$ cat src/rtl/bcd4digit_to_bin.sv
// ============================================================================
// Module      : bcd4digit_to_bin
// Description : Sequential four-digit BCD to 14-bit binary converter. Digits
//               use the display format (A = ones .. D = thousands, 4'hF =
//               blank). One multiply-by-ten-and-add step per clock, most
//               significant digit first, under a start/busy/done handshake.
// Revision    : 1.0 - initial release
// ============================================================================
`default_nettype none

module bcd4digit_to_bin (
    input  logic        clk,
    input  logic        rst,
    input  logic        start,
    input  logic [3:0]  A,
    input  logic [3:0]  B,
    input  logic [3:0]  C,
    input  logic [3:0]  D,
    output logic [13:0] value,
    output logic        busy,
    output logic        done,
    output logic        error
);

    // ------------------------------------------------------------------------
    // State encoding
    // ------------------------------------------------------------------------
    typedef enum logic [1:0] {
        ST_IDLE = 2'd0,
        ST_CONV = 2'd1,
        ST_DONE = 2'd2
    } state_t;

    localparam logic [3:0]  c_BLANK      = 4'hF;
    localparam logic [3:0]  c_MAX_DIGIT  = 4'd9;
    localparam logic [1:0]  c_FIRST_IX   = 2'd3;
    localparam logic [1:0]  c_LAST_IX    = 2'd0;
    localparam logic [13:0] c_ZERO_VALUE = 14'd0;

    // ------------------------------------------------------------------------
    // Registers
    // ------------------------------------------------------------------------
    state_t      r_state;
    logic [3:0]  r_dig_a;
    logic [3:0]  r_dig_b;
    logic [3:0]  r_dig_c;
    logic [3:0]  r_dig_d;
    logic [13:0] r_acc;
    logic [1:0]  r_ix;
    logic        r_bad;
    logic [13:0] r_value;
    logic        r_busy;
    logic        r_done;
    logic        r_error;

    // ------------------------------------------------------------------------
    // Combinational wires
    // ------------------------------------------------------------------------
    logic [3:0]  w_dig;
    logic [3:0]  w_dig_add;
    logic [13:0] w_acc_x10;
    logic [13:0] w_acc_next;
    logic        w_start_bad;

    // Digit codes 4'hA..4'hE are not BCD; 4'hF is a legal blank.
    function automatic logic is_invalid(input logic [3:0] d);
        return (d > c_MAX_DIGIT) && (d != c_BLANK);
    endfunction

    // Inspect the live inputs so the bad flag is captured together with the
    // digit latches on the accepting edge.
    assign w_start_bad = is_invalid(A) | is_invalid(B) |
                         is_invalid(C) | is_invalid(D);

    // Select the latched digit for the current step (thousands first).
    always_comb begin
        w_dig = 4'd0;
        case (r_ix)
            2'd3:    w_dig = r_dig_d;
            2'd2:    w_dig = r_dig_c;
            2'd1:    w_dig = r_dig_b;
            default: w_dig = r_dig_a;
        endcase
    end

    // Blanks and invalid codes both contribute zero; invalid results are
    // zeroed at completion via the bad flag.
    assign w_dig_add = (w_dig <= c_MAX_DIGIT) ? w_dig : 4'd0;

    // acc*10 as shift-and-add; 999*10+9 fits comfortably in 14 bits.
    assign w_acc_x10  = (r_acc << 3) + (r_acc << 1);
    assign w_acc_next = w_acc_x10 + {10'd0, w_dig_add};

    // Control FSM with registered handshake and result outputs.
    always_ff @(posedge clk or posedge rst) begin
        if (rst) begin
            r_state <= ST_IDLE;
            r_dig_a <= 4'd0;
            r_dig_b <= 4'd0;
            r_dig_c <= 4'd0;
            r_dig_d <= 4'd0;
            r_acc   <= 14'd0;
            r_ix    <= 2'd0;
            r_bad   <= 1'b0;
            r_value <= c_ZERO_VALUE;
            r_busy  <= 1'b0;
            r_done  <= 1'b0;
            r_error <= 1'b0;
        end else begin
            // done is a single-cycle pulse; only completion re-asserts it.
            r_done <= 1'b0;
            case (r_state)
                ST_IDLE, ST_DONE: begin
                    if (start) begin
                        r_dig_a <= A;
                        r_dig_b <= B;
                        r_dig_c <= C;
                        r_dig_d <= D;
                        r_bad   <= w_start_bad;
                        r_acc   <= 14'd0;
                        r_ix    <= c_FIRST_IX;
                        r_busy  <= 1'b1;
                        r_state <= ST_CONV;
                    end else begin
                        r_state <= ST_IDLE;
                    end
                end
                ST_CONV: begin
                    r_acc <= w_acc_next;
                    r_ix  <= r_ix - 2'd1;
                    if (r_ix == c_LAST_IX) begin
                        r_value <= r_bad ? c_ZERO_VALUE : w_acc_next;
                        r_error <= r_bad;
                        r_done  <= 1'b1;
                        r_busy  <= 1'b0;
                        r_state <= ST_DONE;
                    end
                end
                default: begin
                    r_busy  <= 1'b0;
                    r_state <= ST_IDLE;
                end
            endcase
        end
    end

    assign value = r_value;
    assign busy  = r_busy;
    assign done  = r_done;
    assign error = r_error;

endmodule

`default_nettype wire

$ cat config.mk
export PLATFORM = asap7
export DESIGN_NAME = bcd4digit_to_bin
export DESIGN_NICKNAME = d
export VERILOG_FILES = /design/src/rtl/bcd4digit_to_bin.sv
export SDC_FILE = /design/constraint.sdc
export NUM_CORES = 1
export LEC_CHECK = 0
export ABC_AREA = 1
export BUFFER_PORTS_ARGS = -buffer_cell BUFx2_ASAP7_75t_R
export CAP_MARGIN = 20
export CORE_ASPECT_RATIO = 1.75
export CORE_UTILIZATION = 29
export CORNER = TC
export CTS_CLUSTER_DIAMETER = 25
export DETAILED_ROUTE_END_ITERATION = 7
export SLEW_MARGIN = 20
export SYNTH_ARGS = -nofsm -noshare
export SYNTH_HDL_FRONTEND = slang
export SYNTH_SLANG_ARGS = --single-unit
$ cat constraint.sdc
# times in ps, capacitances in fF
create_clock -name clk -period 536 [get_ports clk]
set_input_delay 107.2 -clock clk [delete_from_list [all_inputs] [get_ports clk]]
set_output_delay 107.2 -clock clk [all_outputs]
set_load 2 [all_outputs]
# --- Yosys cells after proc, flatten, opt, wreduce, memory -nomap -nowiden ---
# Cells that the tools add are included.
totals:
  reg_bits: 51
  in_bits: 19
  out_inout_bits: 17
  word_cells: 61
op_classes:
  addsub: 3
  n_lt_le_gt_ge: 5
  eq_ne: 11
  n_mux: 15
  bitwise: 3
  reduce_logical: 12
op_table:
  columns: ["op", "n"]
  rows:
  - ["13-bit case mux with 2 select lines", 1]
  - ["4-bit greater-than comparator, second input constant", 4]
  - ["4-bit != test, second input constant", 4]
  - ["14-bit adder", 1]
  - ["14-bit by 4-bit adder with 14-bit output", 1]
  - ["14-bit two-way mux", 1]
  - ["13-bit two-way mux", 1]
  - ["4-bit case mux with 3 select lines", 1]
  - ["2-bit case mux with 2 select lines", 2]
  - ["2-bit AND reduction", 4]
  - ["2-bit equality test, second input constant", 3]
  - ["1-bit two-way mux", 5]
  - ["2-bit by 1-bit equality test with 1-bit output, second input constant", 2]
  - ["4-bit <= comparator, second input constant", 1]
  - ["1-bit logical AND", 4]
  - ["2-bit logical NOT", 2]
  - ["2-bit two-way mux", 2]
  - ["4-bit two-way mux", 1]
  - ["2-bit != test, second input constant", 2]
  - ["1-bit bitwise OR", 3]
  - ["1-bit case mux with 2 select lines", 1]
  - ["2-bit nonzero test", 1]
  - ["2-bit OR reduction", 1]
  - ["2-bit by 1-bit subtractor with 2-bit output, second input constant", 1]

# --- Depth between registers and ports, before layout ---
# Gate-level depths: netlist of run 1.
depth:
  word_depth: 6
  ltp_mapped: 18

# --- Worst setup path after synthesis of run 1 ---
# Ideal clock, no wire load.
synth_path:
  path_type: "reg2reg"
  start: "register r_ix[0]"
  end: "register r_acc[12]"
  arrival_time_ps: 459.4
  required_time_ps: 508.0
  setup_slack_ps: 48.5
  stages_incl_launch_ff: 18
  path_buffers: 1
  synth_period_minus_slack_ps: 487.5
  cell_sequence: "DFFASRHQNx1 -> BUFx12f -> NAND2x2 -> NOR2x1 -> NOR2x1 -> NAND2x2 -> NOR2x1 -> OA211x2 -> FAx1 -> INVx1 -> FAx1 -> NOR2x1 -> OAI21x1 -> NOR2x1 -> OA21x2 -> AO21x1 -> XOR2x2 -> OAI21x1"
synth_between:
  elab_chain_len: 6
  word_cells_on_any_way: 8
  cone_classes: "add/sub: 1; order compare: 1; eq/ne: 3; mux: 3"
synth_lines:
  columns: ["element", "line", "source"]
  rows:
  - ["from (decl)", "49", "logic [1:0] r_ix;"]
  - ["from (signal assigned)", "121", "r_ix <= c_FIRST_IX;"]
  - ["from (signal assigned)", "130", "r_ix <= r_ix - 2'd1;"]
  - ["2-bit by 1-bit equality test with 1-bit output or 2-bit equality test (tied branches)", "78", "case (r_ix)"]
  - ["4-bit case mux with 3 select lines *", "78", null]
  - ["4-bit <= comparator", "88", "assign w_dig_add = (w_dig <= c_MAX_DIGIT) ? w_dig : 4'd0;"]
  - ["4-bit two-way mux *", "88", null]
  - ["14-bit by 4-bit adder with 14-bit output *", "92", "assign w_acc_next = w_acc_x10 + {10'd0, w_dig_add};"]
  - ["13-bit case mux with 2 select lines *", "112", "case (r_state)"]
  - ["to (signal assigned)", "129", "r_acc <= w_acc_next;"]
  - ["to (decl)", "48", "logic [13:0] r_acc;"]
# Mark *: on every way between the ends. The rest lies on a longest branch, timed or not.
# A chain may end at the register's enable or synchronous reset.

# --- Worst setup path in the final report of run 1 ---
layout_path:
  start: "register r_ix[1]"
  end: "register r_acc[12]"
# The elaborated chain is that of the path after synthesis.

==> results.sh, run 1 <==
export IMPL_outcome="completed"
export IMPL_nNetsFinal=443
export IMPL_synth_ff_type="DFFASRHQNx1"
export IMPL_pre_cts_ws_ps=16.3
export IMPL_nFillCells=803
export IMPL_slowest_stage="DFFASRHQNx1"
export IMPL_yosys_area_share_simple=0.208
export IMPL_p_per_area_nw_per_um2=14700
export IMPL_start_util=0.295
export IMPL_rows=62
export IMPL_drt_iter0_markers=48
export IMPL_cp_required_ps=577
export IMPL_area_growth_pct=17.4
export IMPL_numCtsBuffers=5
export IMPL_p_leak_nw=34.5
export IMPL_synth_xor_xnor_area_share=0.0942
export IMPL_start_kind="flop"
export IMPL_via_count=3113
export IMPL_crit_top_cell="NOR2x1"
export IMPL_clockRootBuffer="BUFx4"
export IMPL_path_buf_inv=3
export IMPL_async_flop_share=1.00
export IMPL_gp_congestion=0.565
export IMPL_synthAdderAreaFrac=0.00854
export IMPL_drc=0
export IMPL_drt_first_pass_iters=4
export IMPL_clk_path_buf_depth=2
export IMPL_cp_cell_sequence="BUFx3, INVx6, NOR3x1, NOR2x2, NAND2x2, NOR2x1, OA211x2, FAx1, INVx1, FAx1, NOR2x1, OAI21x1, NOR2x1, OA21x2, AO21x1, XOR2x2, OAI21x1"
export IMPL_fmaxAchievable_ghz=1.97
export IMPL_end_kind="flop"
export IMPL_slew_headroom=0.289
export IMPL_postRouteAntennaNets=0
export IMPL_cpPeakStageDelay_ps=59
export IMPL_cp_arrival_ps=548
export IMPL_hold_viol_final=0
export IMPL_rsz0062_at_grt="false"
export IMPL_worstSetupStartpoint="r_ix[1]"
export IMPL_cts_tree="built"
export IMPL_cp_depth=17
export IMPL_r2r_end="r_acc[12]"
export IMPL_wire_per_inst_um=1.69
export IMPL_critPathKind="reg2reg"
export IMPL_clock_skew_ps=4.27
export IMPL_finalSetupTns_ps=0
export IMPL_seq_area_frac_synth=0.404
export IMPL_path_max_fanout=10
export IMPL_grt_pass1_wl_um=1490
export IMPL_synth_warning_count=1
export IMPL_synth_compound_area_frac=0.205
export IMPL_layout_drive_gt1_share=0.255
export IMPL_first_global_vias=3015
export IMPL_die_area_um2=222
export IMPL_period_needed_ps=507
export IMPL_grt_use_total=0.0525
export IMPL_synth_comb_area_leader="simple AND/OR/NAND/NOR gates"
export IMPL_worst_slew_pin_slew_ps=228
export IMPL_r2r_slack_ps=29
export IMPL_utilization=0.347
export IMPL_final_max_slew_viol_count=0
export IMPL_synth_seq_cells=51
export IMPL_synth_top_area_frac=0.404
export IMPL_crit_family="compound AO/OA/AOI/OAI gates"
export IMPL_ir_worst_vdd_mv=3.10
export IMPL_reg2reg_depth=17
export IMPL_cap_violations=0
export IMPL_hpwl_um=746
export IMPL_synth_area_leaders="DFFASRHQNx1, XOR2x2, NOR2x1"
export IMPL_antenna_cells=0
export IMPL_io_pins=36
export IMPL_die_w_um=11.7
export IMPL_portBuffers=35
export IMPL_worst_slack_ps=29.0
export IMPL_cts_htree_levels=2
export IMPL_core_area_um2=162
export IMPL_setup_viol=0
export IMPL_insertion_delay_ps=59
export IMPL_grt_max_degree=52
export IMPL_synth_commonest_cells="DFFASRHQNx1, INVx1, NOR2x1, AO21x1, XOR2x2"
export IMPL_placed_area_um2=55.3
export IMPL_grt_overflow=0
export IMPL_hold_class="reg2reg"
export IMPL_timing_final_crit_share=0.946
export IMPL_ys_types=32
export IMPL_synth_cell_area_um2=47.8
export IMPL_cts_sinks=51
export IMPL_timing_rr_start="r_ix[1]"
export IMPL_syn_avg_cell_area_um2=0.142
export IMPL_path_clk_slew_ps=30
export IMPL_design_area_um2=56.1
export IMPL_synthCells=336
export IMPL_drt_wl_total_um=926
export IMPL_yosysTopAreaCell="DFFASRHQNx1"
export IMPL_endpoint="r_acc[12]"
export IMPL_die_h_um=19.0
export IMPL_viasPerCell=5.69
state kept, by name, summed over array words and instances (netlist names):
register / cells
r_state: 2
r_dig_c: 4
error: 1
value: 14
done: 1
r_dig_b: 4
r_dig_d: 4
busy: 1
r_acc: 13
r_bad: 1
r_ix: 2
r_dig_a: 4
per-stage QoR:
stage                     instances  hold WS (ps)  total power, mW
final                           547          56.4            0.825
after global routing            547          57.5            0.860
after CTS                       546          56.5            0.828
after detailed placement        538          57.5            0.771
after global placement          538          58.2            0.768
after floorplan                 386          55.7            0.711
timing repair:
action / CTS / global route
setup buffers: 0 / 1
hold buffers: 0 / 0
gates resized for setup: 0 / 0
endpoints found under the setup margin: 0 / 2
kinds of logic after synthesis:
family	after synthesis
AO/OA/AOI/OAI	88
XOR/XNOR	28
adder cells (fa/ha/maj)	2
buffers and inverters	66
flip-flops	51
other	1
AND/OR/NAND/NOR	100
worst register-to-register path: cells and delay by family, from the launching register on:
family,cells,stage delay (ps)
xor gates and xnor gates,1,30
AOI/OAI and AO/OA,5,130
and+or+nand+nor,6,111
buffers and inverters,3,79
DFF,1,59
adders and majority gates,2,78
cells in the final DEF (no fill, tap or decap), drive strengths merged, types with 5 or more instances in the layout:
cell type	count
AO22	6
OAI22	8
NOR3	6
NOR2	39
OAI21	20
TIEHI	51
DFFASRHQN	51
INV	59
XOR2	24
BUF	44
AO21	28
NAND3	5
AOI21	9
NAND2	24
AND3	9
AO32	6
AND2	12
OR3	5
OA21	6
report_power, final:
part	internal, mW	total (mW)	switching, mW
sequential	0.178	0.227	0.0491
combinational	0.241	0.540	0.299
clock	0.0195	0.0572	0.0376
total	0.439	0.825	0.386
per-layer routing:
| layer | wire [µm] | global-route usage | up-vias | share of wire |
|---|---|---|---|---|
| M1 | - | - | 1201 | - |
| M2 | 296 | 0.0947 | 1780 | 0.32 |
| M3 | 550 | 0.126 | 104 | 0.59 |
| M4 | 40 | 0.0103 | 26 | 0.043 |
| M5 | 38 | 0.0205 | 2 | 0.041 |
| M6 | 0 | 0 | 0 | 0 |
| M7 | 0 | 0 | - | 0 |
how the worst min path moves through the flow:
stage          startpoint       end  slack (ps)  depth (start not counted)
5_1_grt          value[8]  value[8]          58                          1
3_3_place_gp     value[8]  value[8]          58                          1
3_5_place_dp     value[8]  value[8]          58                          1
6_report         value[8]  value[8]          56                          1
2_1_floorplan       r_bad     r_bad          56                          1
4_1_cts          value[8]  value[8]          56                          1
layout make-up:
cell class | count | area [µm²] | share of cell area
tie cells | 51 | 2.23 | 0.0397
clock buffers | 5 | 0.510 | 0.00909
clock inverters | 3 | 0.233 | 0.00416
well taps | 124 | 3.62 | 0.0644
multi-input cells | 218 | 24.7 | 0.439
flip-flops and latches | 51 | 19.3 | 0.344
inverters | 56 | 2.64 | 0.0470
repair buffers | 39 | 2.90 | 0.0517
(Power assumes the default switching activity.)
==> inputs of run 2 (changes only) <==
--- a/config.mk
+++ b/config.mk
@@ -6,7 +6,7 @@
 export NUM_CORES = 1
 export LEC_CHECK = 0
 export ABC_AREA = 1
-export BUFFER_PORTS_ARGS = -buffer_cell BUFx2_ASAP7_75t_R
+export BUFFER_PORTS_ARGS = -buffer_cell BUFx4_ASAP7_75t_R
 export CAP_MARGIN = 20
 export CORE_ASPECT_RATIO = 1.75
 export CORE_UTILIZATION = 29
==> results.sh, run 2 (synthesized netlist as in run 1, its figures left out) <==
export IMPL_p_leak_nw=38.2
export IMPL_grt_use_total=0.0529
export IMPL_cts_tree="built"
export IMPL_io_pins=36
export IMPL_path_clk_slew_ps=29
export IMPL_clock_skew_ps=4.03
export IMPL_hold_viol_final=0
export IMPL_cts_hold_buffers=0
export IMPL_drt_wl_total_um=927
export IMPL_cap_violations=0
export IMPL_cp_cell_sequence="BUFx3, INVx5, NOR3x1, NOR2x1, NAND2x2, NOR2x1, OA211x2, FAx1, INVx1, FAx1, NOR2x1, OAI21x1, NOR2x1, OA21x2, AO21x1, XOR2x2, OAI21x1"
export IMPL_reg2reg_depth=17
export IMPL_die_w_um=11.7
export IMPL_path_max_fanout=10
export IMPL_placed_area_um2=56.4
export IMPL_regArea_um2=19.3
export IMPL_timing_final_crit_share=0.940
export IMPL_largest_register_ffs=14
export IMPL_start_kind="flop"
export IMPL_critPathKind="reg2reg"
export IMPL_gp_congestion=0.560
export IMPL_post_cts_resized=0
export IMPL_rows=62
export IMPL_holdWs_ps=51.0
export IMPL_cp_arrival_ps=544
export IMPL_hpwl_um=749
export IMPL_grt_max_degree=52
export IMPL_layout_drive_gt1_share=0.261
export IMPL_clk_path_buf_depth=2
export IMPL_numCtsBuffers=5
export IMPL_end_kind="flop"
export IMPL_setup_viol=0
export IMPL_outcome="completed"
export IMPL_slowest_stage="DFFASRHQNx1"
export IMPL_final_max_slew_viol_count=0
export IMPL_final_cell_mix="DFFASRHQNx1, TIEHIx1, INVx1"
export IMPL_drt_first_pass_iters=4
export IMPL_drc=0
export IMPL_core_area_um2=162
export IMPL_cts_sinks=51
export IMPL_hold_class="in2async"
export IMPL_grt_overflow=0
export IMPL_slew_headroom=0.679
export IMPL_drt_iter0_markers=48
export IMPL_multi_input_area_um2=24.7
export IMPL_design_area_um2=58.0
export IMPL_p_per_area_nw_per_um2=14500
export IMPL_wire_per_inst_um=1.69
export IMPL_nFillCells=792
export IMPL_area_growth_pct=21.3
export IMPL_worst_slew_pin_slew_ps=103
export IMPL_die_area_um2=222
export IMPL_finalSetupTns_ps=0
export IMPL_postRouteAntennaNets=0
export IMPL_clockRootBuffer="BUFx4"
export IMPL_rsz0062_at_grt="false"
export IMPL_antenna_cells=0
export IMPL_crit_family="compound AO/OA/AOI/OAI gates"
export IMPL_ir_worst_vdd_mv=3.02
export IMPL_start_util=0.295
export IMPL_viasPerCell=5.60
export IMPL_crit_top_cell="NOR2x1"
export IMPL_cp_required_ps=576
export IMPL_fmaxAchievable_ghz=1.99
export IMPL_r2r_slack_ps=32
export IMPL_grt_pass1_wl_um=1510
export IMPL_place_inst=539
export IMPL_fin_cells=550
export IMPL_cts_setup_buffers=0
export IMPL_cpPeakStageDelay_ps=58
export IMPL_path_buf_inv=3
export IMPL_period_needed_ps=504
export IMPL_insertion_delay_ps=59
export IMPL_via_count=3078
export IMPL_die_h_um=19.0
export IMPL_portBuffers=35
export IMPL_timing_rr_start="r_ix[0]"
export IMPL_cts_htree_levels=2
export IMPL_first_global_vias=3055
export IMPL_nNetsFinal=446
export IMPL_r2r_end="value[12]"
run 2: changes by cell type in the layout (fill, tap and decap cells not counted), sizes merged:
cell  change
BUF       +5
INV       -2
run 2: report_power, final:
group,leakage (nW),switching (mW),total (mW),internal (mW)
logic,28.7,0.299,0.553,0.254
clock network,1.07,0.0361,0.0636,0.0275
registers,8.38,0.0493,0.227,0.178
run 2: worst max-delay path by stage:
stage                  from         to  slack, ps  cells past startpoint
floorplan           r_ix[0]  r_acc[12]         49                     17
global placement    r_ix[0]  value[12]         30                     17
detailed placement  r_ix[0]  value[12]         24                     17
CTS                 r_ix[0]  value[12]         22                     17
global route        r_ix[0]  r_acc[12]          5                     17
finish              r_ix[0]  value[12]         32                     17
run 2: routing by layer:
layer  track usage  vias up  routed length, µm
M1               -     1206                  -
M2          0.0947     1735                283
M3           0.130      106                566
M4         0.00941       29                 46
M5          0.0181        2                 31
M6               0        0                  0
M7               0        -                  0
run 2: stage by stage:
step                      power [mW]  setup WS, ps  utilization
final                          0.843          32.4        0.359
after CTS                      0.846          21.6        0.354
after floorplan                0.711          48.5            -
after detailed placement       0.782          24.3        0.349
after global routing           0.881          4.99        0.359
after global placement         0.780          30.5        0.349
run 2: final cells by class:
type | instances | share of cell area
multi-input combinational | 218 | 0.425
clock inverter | 1 | 0.00151
tap | 124 | 0.0623
timing repair buffer | 42 | 0.0802
inverter | 56 | 0.0455
sequential | 51 | 0.333
clock buffer | 7 | 0.0136
tie | 51 | 0.0385
==> inputs of run 3 (changes only) <==
--- a/config.mk
+++ b/config.mk
@@ -5,7 +5,7 @@
 export SDC_FILE = /design/constraint.sdc
 export NUM_CORES = 1
 export LEC_CHECK = 0
-export ABC_AREA = 1
+export ABC_AREA = 0
 export BUFFER_PORTS_ARGS = -buffer_cell BUFx4_ASAP7_75t_R
 export CAP_MARGIN = 20
 export CORE_ASPECT_RATIO = 1.75
==> results.sh, run 3 <==
export IMPL_grt_use_total=0.0547
export IMPL_timing_final_crit_share=0.984
export IMPL_endpoint="value[12]"
export IMPL_cts_hold_buffers=0
export IMPL_antenna_cells=0
export IMPL_reg2reg_depth=16
export IMPL_drt_iter0_markers=72
export IMPL_largest_register_ffs=14
export IMPL_cp_arrival_ps=567
export IMPL_placed_area_um2=61.0
export IMPL_period_needed_ps=527
export IMPL_yosysTopAreaCell="DFFASRHQNx1"
export IMPL_wl_m4_um=31
export IMPL_wl_m2_um=320
export IMPL_worst_slew_pin_slew_ps=194
export IMPL_r2r_slack_ps=9
export IMPL_drt_first_pass_iters=3
export IMPL_timing_rr_start="r_ix[1]"
export IMPL_synth_area_leaders="DFFASRHQNx1, XNOR2x2, OA21x2"
export IMPL_hpwl_um=829
export IMPL_core_area_um2=177
export IMPL_path_max_fanout=7
export IMPL_cap_violations=0
export IMPL_nNetsFinal=490
export IMPL_path_clk_slew_ps=30
export IMPL_rows=65
export IMPL_start_util=0.295
export IMPL_worst_slack_ps=8.63
export IMPL_hold_class="in2async"
export IMPL_io_pins=36
export IMPL_clockRootBuffer="BUFx4"
export IMPL_die_w_um=12.2
export IMPL_outcome="completed"
export IMPL_grt_pass1_wl_um=1710
export IMPL_grt_overflow=0
export IMPL_setup_viol=0
export IMPL_cp_required_ps=576
export IMPL_ir_worst_vdd_mv=3.18
export IMPL_cts_sinks=51
export IMPL_utilization=0.355
export IMPL_wire_per_inst_um=1.76
export IMPL_design_area_um2=63.0
export IMPL_area_growth_pct=20.3
export IMPL_start_kind="flop"
export IMPL_end_kind="flop"
export IMPL_fmaxAchievable_ghz=1.90
export IMPL_die_area_um2=240
export IMPL_layout_drive_gt1_share=0.370
export IMPL_async_flop_share=1.00
export IMPL_slew_headroom=0.394
export IMPL_synth_most_common_cell="DFFASRHQNx1"
export IMPL_insertion_delay_ps=60
export IMPL_portBuffers=35
export IMPL_worstSetupStartpoint="r_ix[1]"
export IMPL_die_h_um=19.8
export IMPL_cts_htree_levels=2
export IMPL_nFillCells=896
export IMPL_viasPerCell=5.91
export IMPL_clock_skew_ps=4.59
export IMPL_numCtsBuffers=5
export IMPL_rsz0062_at_grt="true"
export IMPL_synth_cell_area_um2=52.3
export IMPL_drt_wl_total_um=1050
export IMPL_final_cell_mix="DFFASRHQNx1, TIEHIx1, INVx1"
export IMPL_cts_tree="built"
export IMPL_drc=0
export IMPL_critPathKind="reg2reg"
export IMPL_first_global_vias=3619
export IMPL_hold_viol_final=0
export IMPL_p_leak_nw=44.3
export IMPL_synth_ff_type="DFFASRHQNx1"
export IMPL_p_per_area_nw_per_um2=15200
export IMPL_synth_commonest_cells="DFFASRHQNx1, INVx1, NAND2x1, OA21x2, AO21x1"
export IMPL_r2r_end="value[12]"
export IMPL_grt_max_degree=52
export IMPL_clk_path_buf_depth=2
export IMPL_ys_types=43
export IMPL_gp_congestion=0.548
export IMPL_syn_avg_cell_area_um2=0.138
export IMPL_synthCells=380
export IMPL_seq_area_frac_synth=0.370
export IMPL_synth_seq_cells=51
export IMPL_postRouteAntennaNets=0
export IMPL_synth_warning_count=1
export IMPL_via_count=3546
export IMPL_wl_m3_um=670
export IMPL_synth_top_area_frac=0.370
export IMPL_pre_cts_ws_ps=-5.76
export IMPL_final_max_slew_viol_count=0
run 3: cells by family after synthesis:
| kind of cell | count (synthesis) | synth area share |
|---|---|---|
| buffers and inverters | 74 | 0.0850 |
| and+or+nand+nor | 110 | 0.189 |
| DFF | 51 | 0.370 |
| xor gates and xnor gates | 28 | 0.0861 |
| other | 1 | 0.000836 |
| adders and majority gates | 7 | 0.0203 |
| AOI/OAI and AO/OA | 109 | 0.249 |
run 3: per-layer routing:
layer | part of all wire | vias up | track usage
M1 | - | 1403 | -
M2 | 0.30 | 2026 | 0.0876
M3 | 0.64 | 92 | 0.146
M4 | 0.029 | 25 | 0.00891
M5 | 0.029 | 0 | 0.0160
M6 | 0 | 0 | 0
M7 | 0 | - | 0
run 3: how the worst min path moves through the flow:
stage          cells past startpoint        to  slack [ps]
2_1_floorplan                      1  value[5]          55
3_3_place_gp                       1  value[6]          57
3_5_place_dp                       1  value[2]          58
4_1_cts                            1  value[5]          57
5_1_grt                            2     error          50
6_report                           2     error          52
run 3: critical path, stage by stage (launching register included):
cell         delay (ps)
DFFASRHQNx1          73
BUFx6f               28
NAND2x2               8
OA211x2              38
OR2x2                26
OR3x1                34
NOR2x1               17
FAx1                 57
INVx1                20
FAx1                 35
OR2x2                31
AO21x1               17
AO21x1               21
AO21x2               26
OA31x2               27
XOR2x2               30
OAI22x1              15
run 3: metrics by stage:
step                      TNS [ps]  std cells  total power, mW  hold WS (ps)
after floorplan              -6.15        430            0.800          55.1
after global placement           0        586            0.880          57.4
after detailed placement     -16.2        586            0.887          58.3
after CTS                        0        597            0.955          57.1
after global routing         -23.5        600            0.993          50.1
final                            0        600            0.954          51.6
run 3: layout make-up:
class | count | area [µm²] | share of cell area
Timing Repair Buffer | 55 | 5.89 | 0.0936
Tap cell | 130 | 3.79 | 0.0602
Tie cell | 51 | 2.23 | 0.0354
Multi-Input combinational cell | 254 | 28.6 | 0.454
Clock buffer | 7 | 0.787 | 0.0125
Sequential cell | 51 | 19.3 | 0.307
Clock inverter | 1 | 0.0875 | 0.00139
Inverter | 51 | 2.27 | 0.0361
run 3: repair_timing:
| item | in CTS | in global routing |
|---|---|---|
| cloned | 1 | 0 |
| pin swaps | 7 | 0 |
| setup endpoints to repair | 4 | 4 |
| resized for setup | 1 | 1 |
| setup buffers | 2 | 1 |
run 3: power breakdown:
group          internal, mW  switching [mW]
clock                0.0276          0.0370
sequential            0.178          0.0727
combinational         0.335           0.304
total                 0.541           0.413
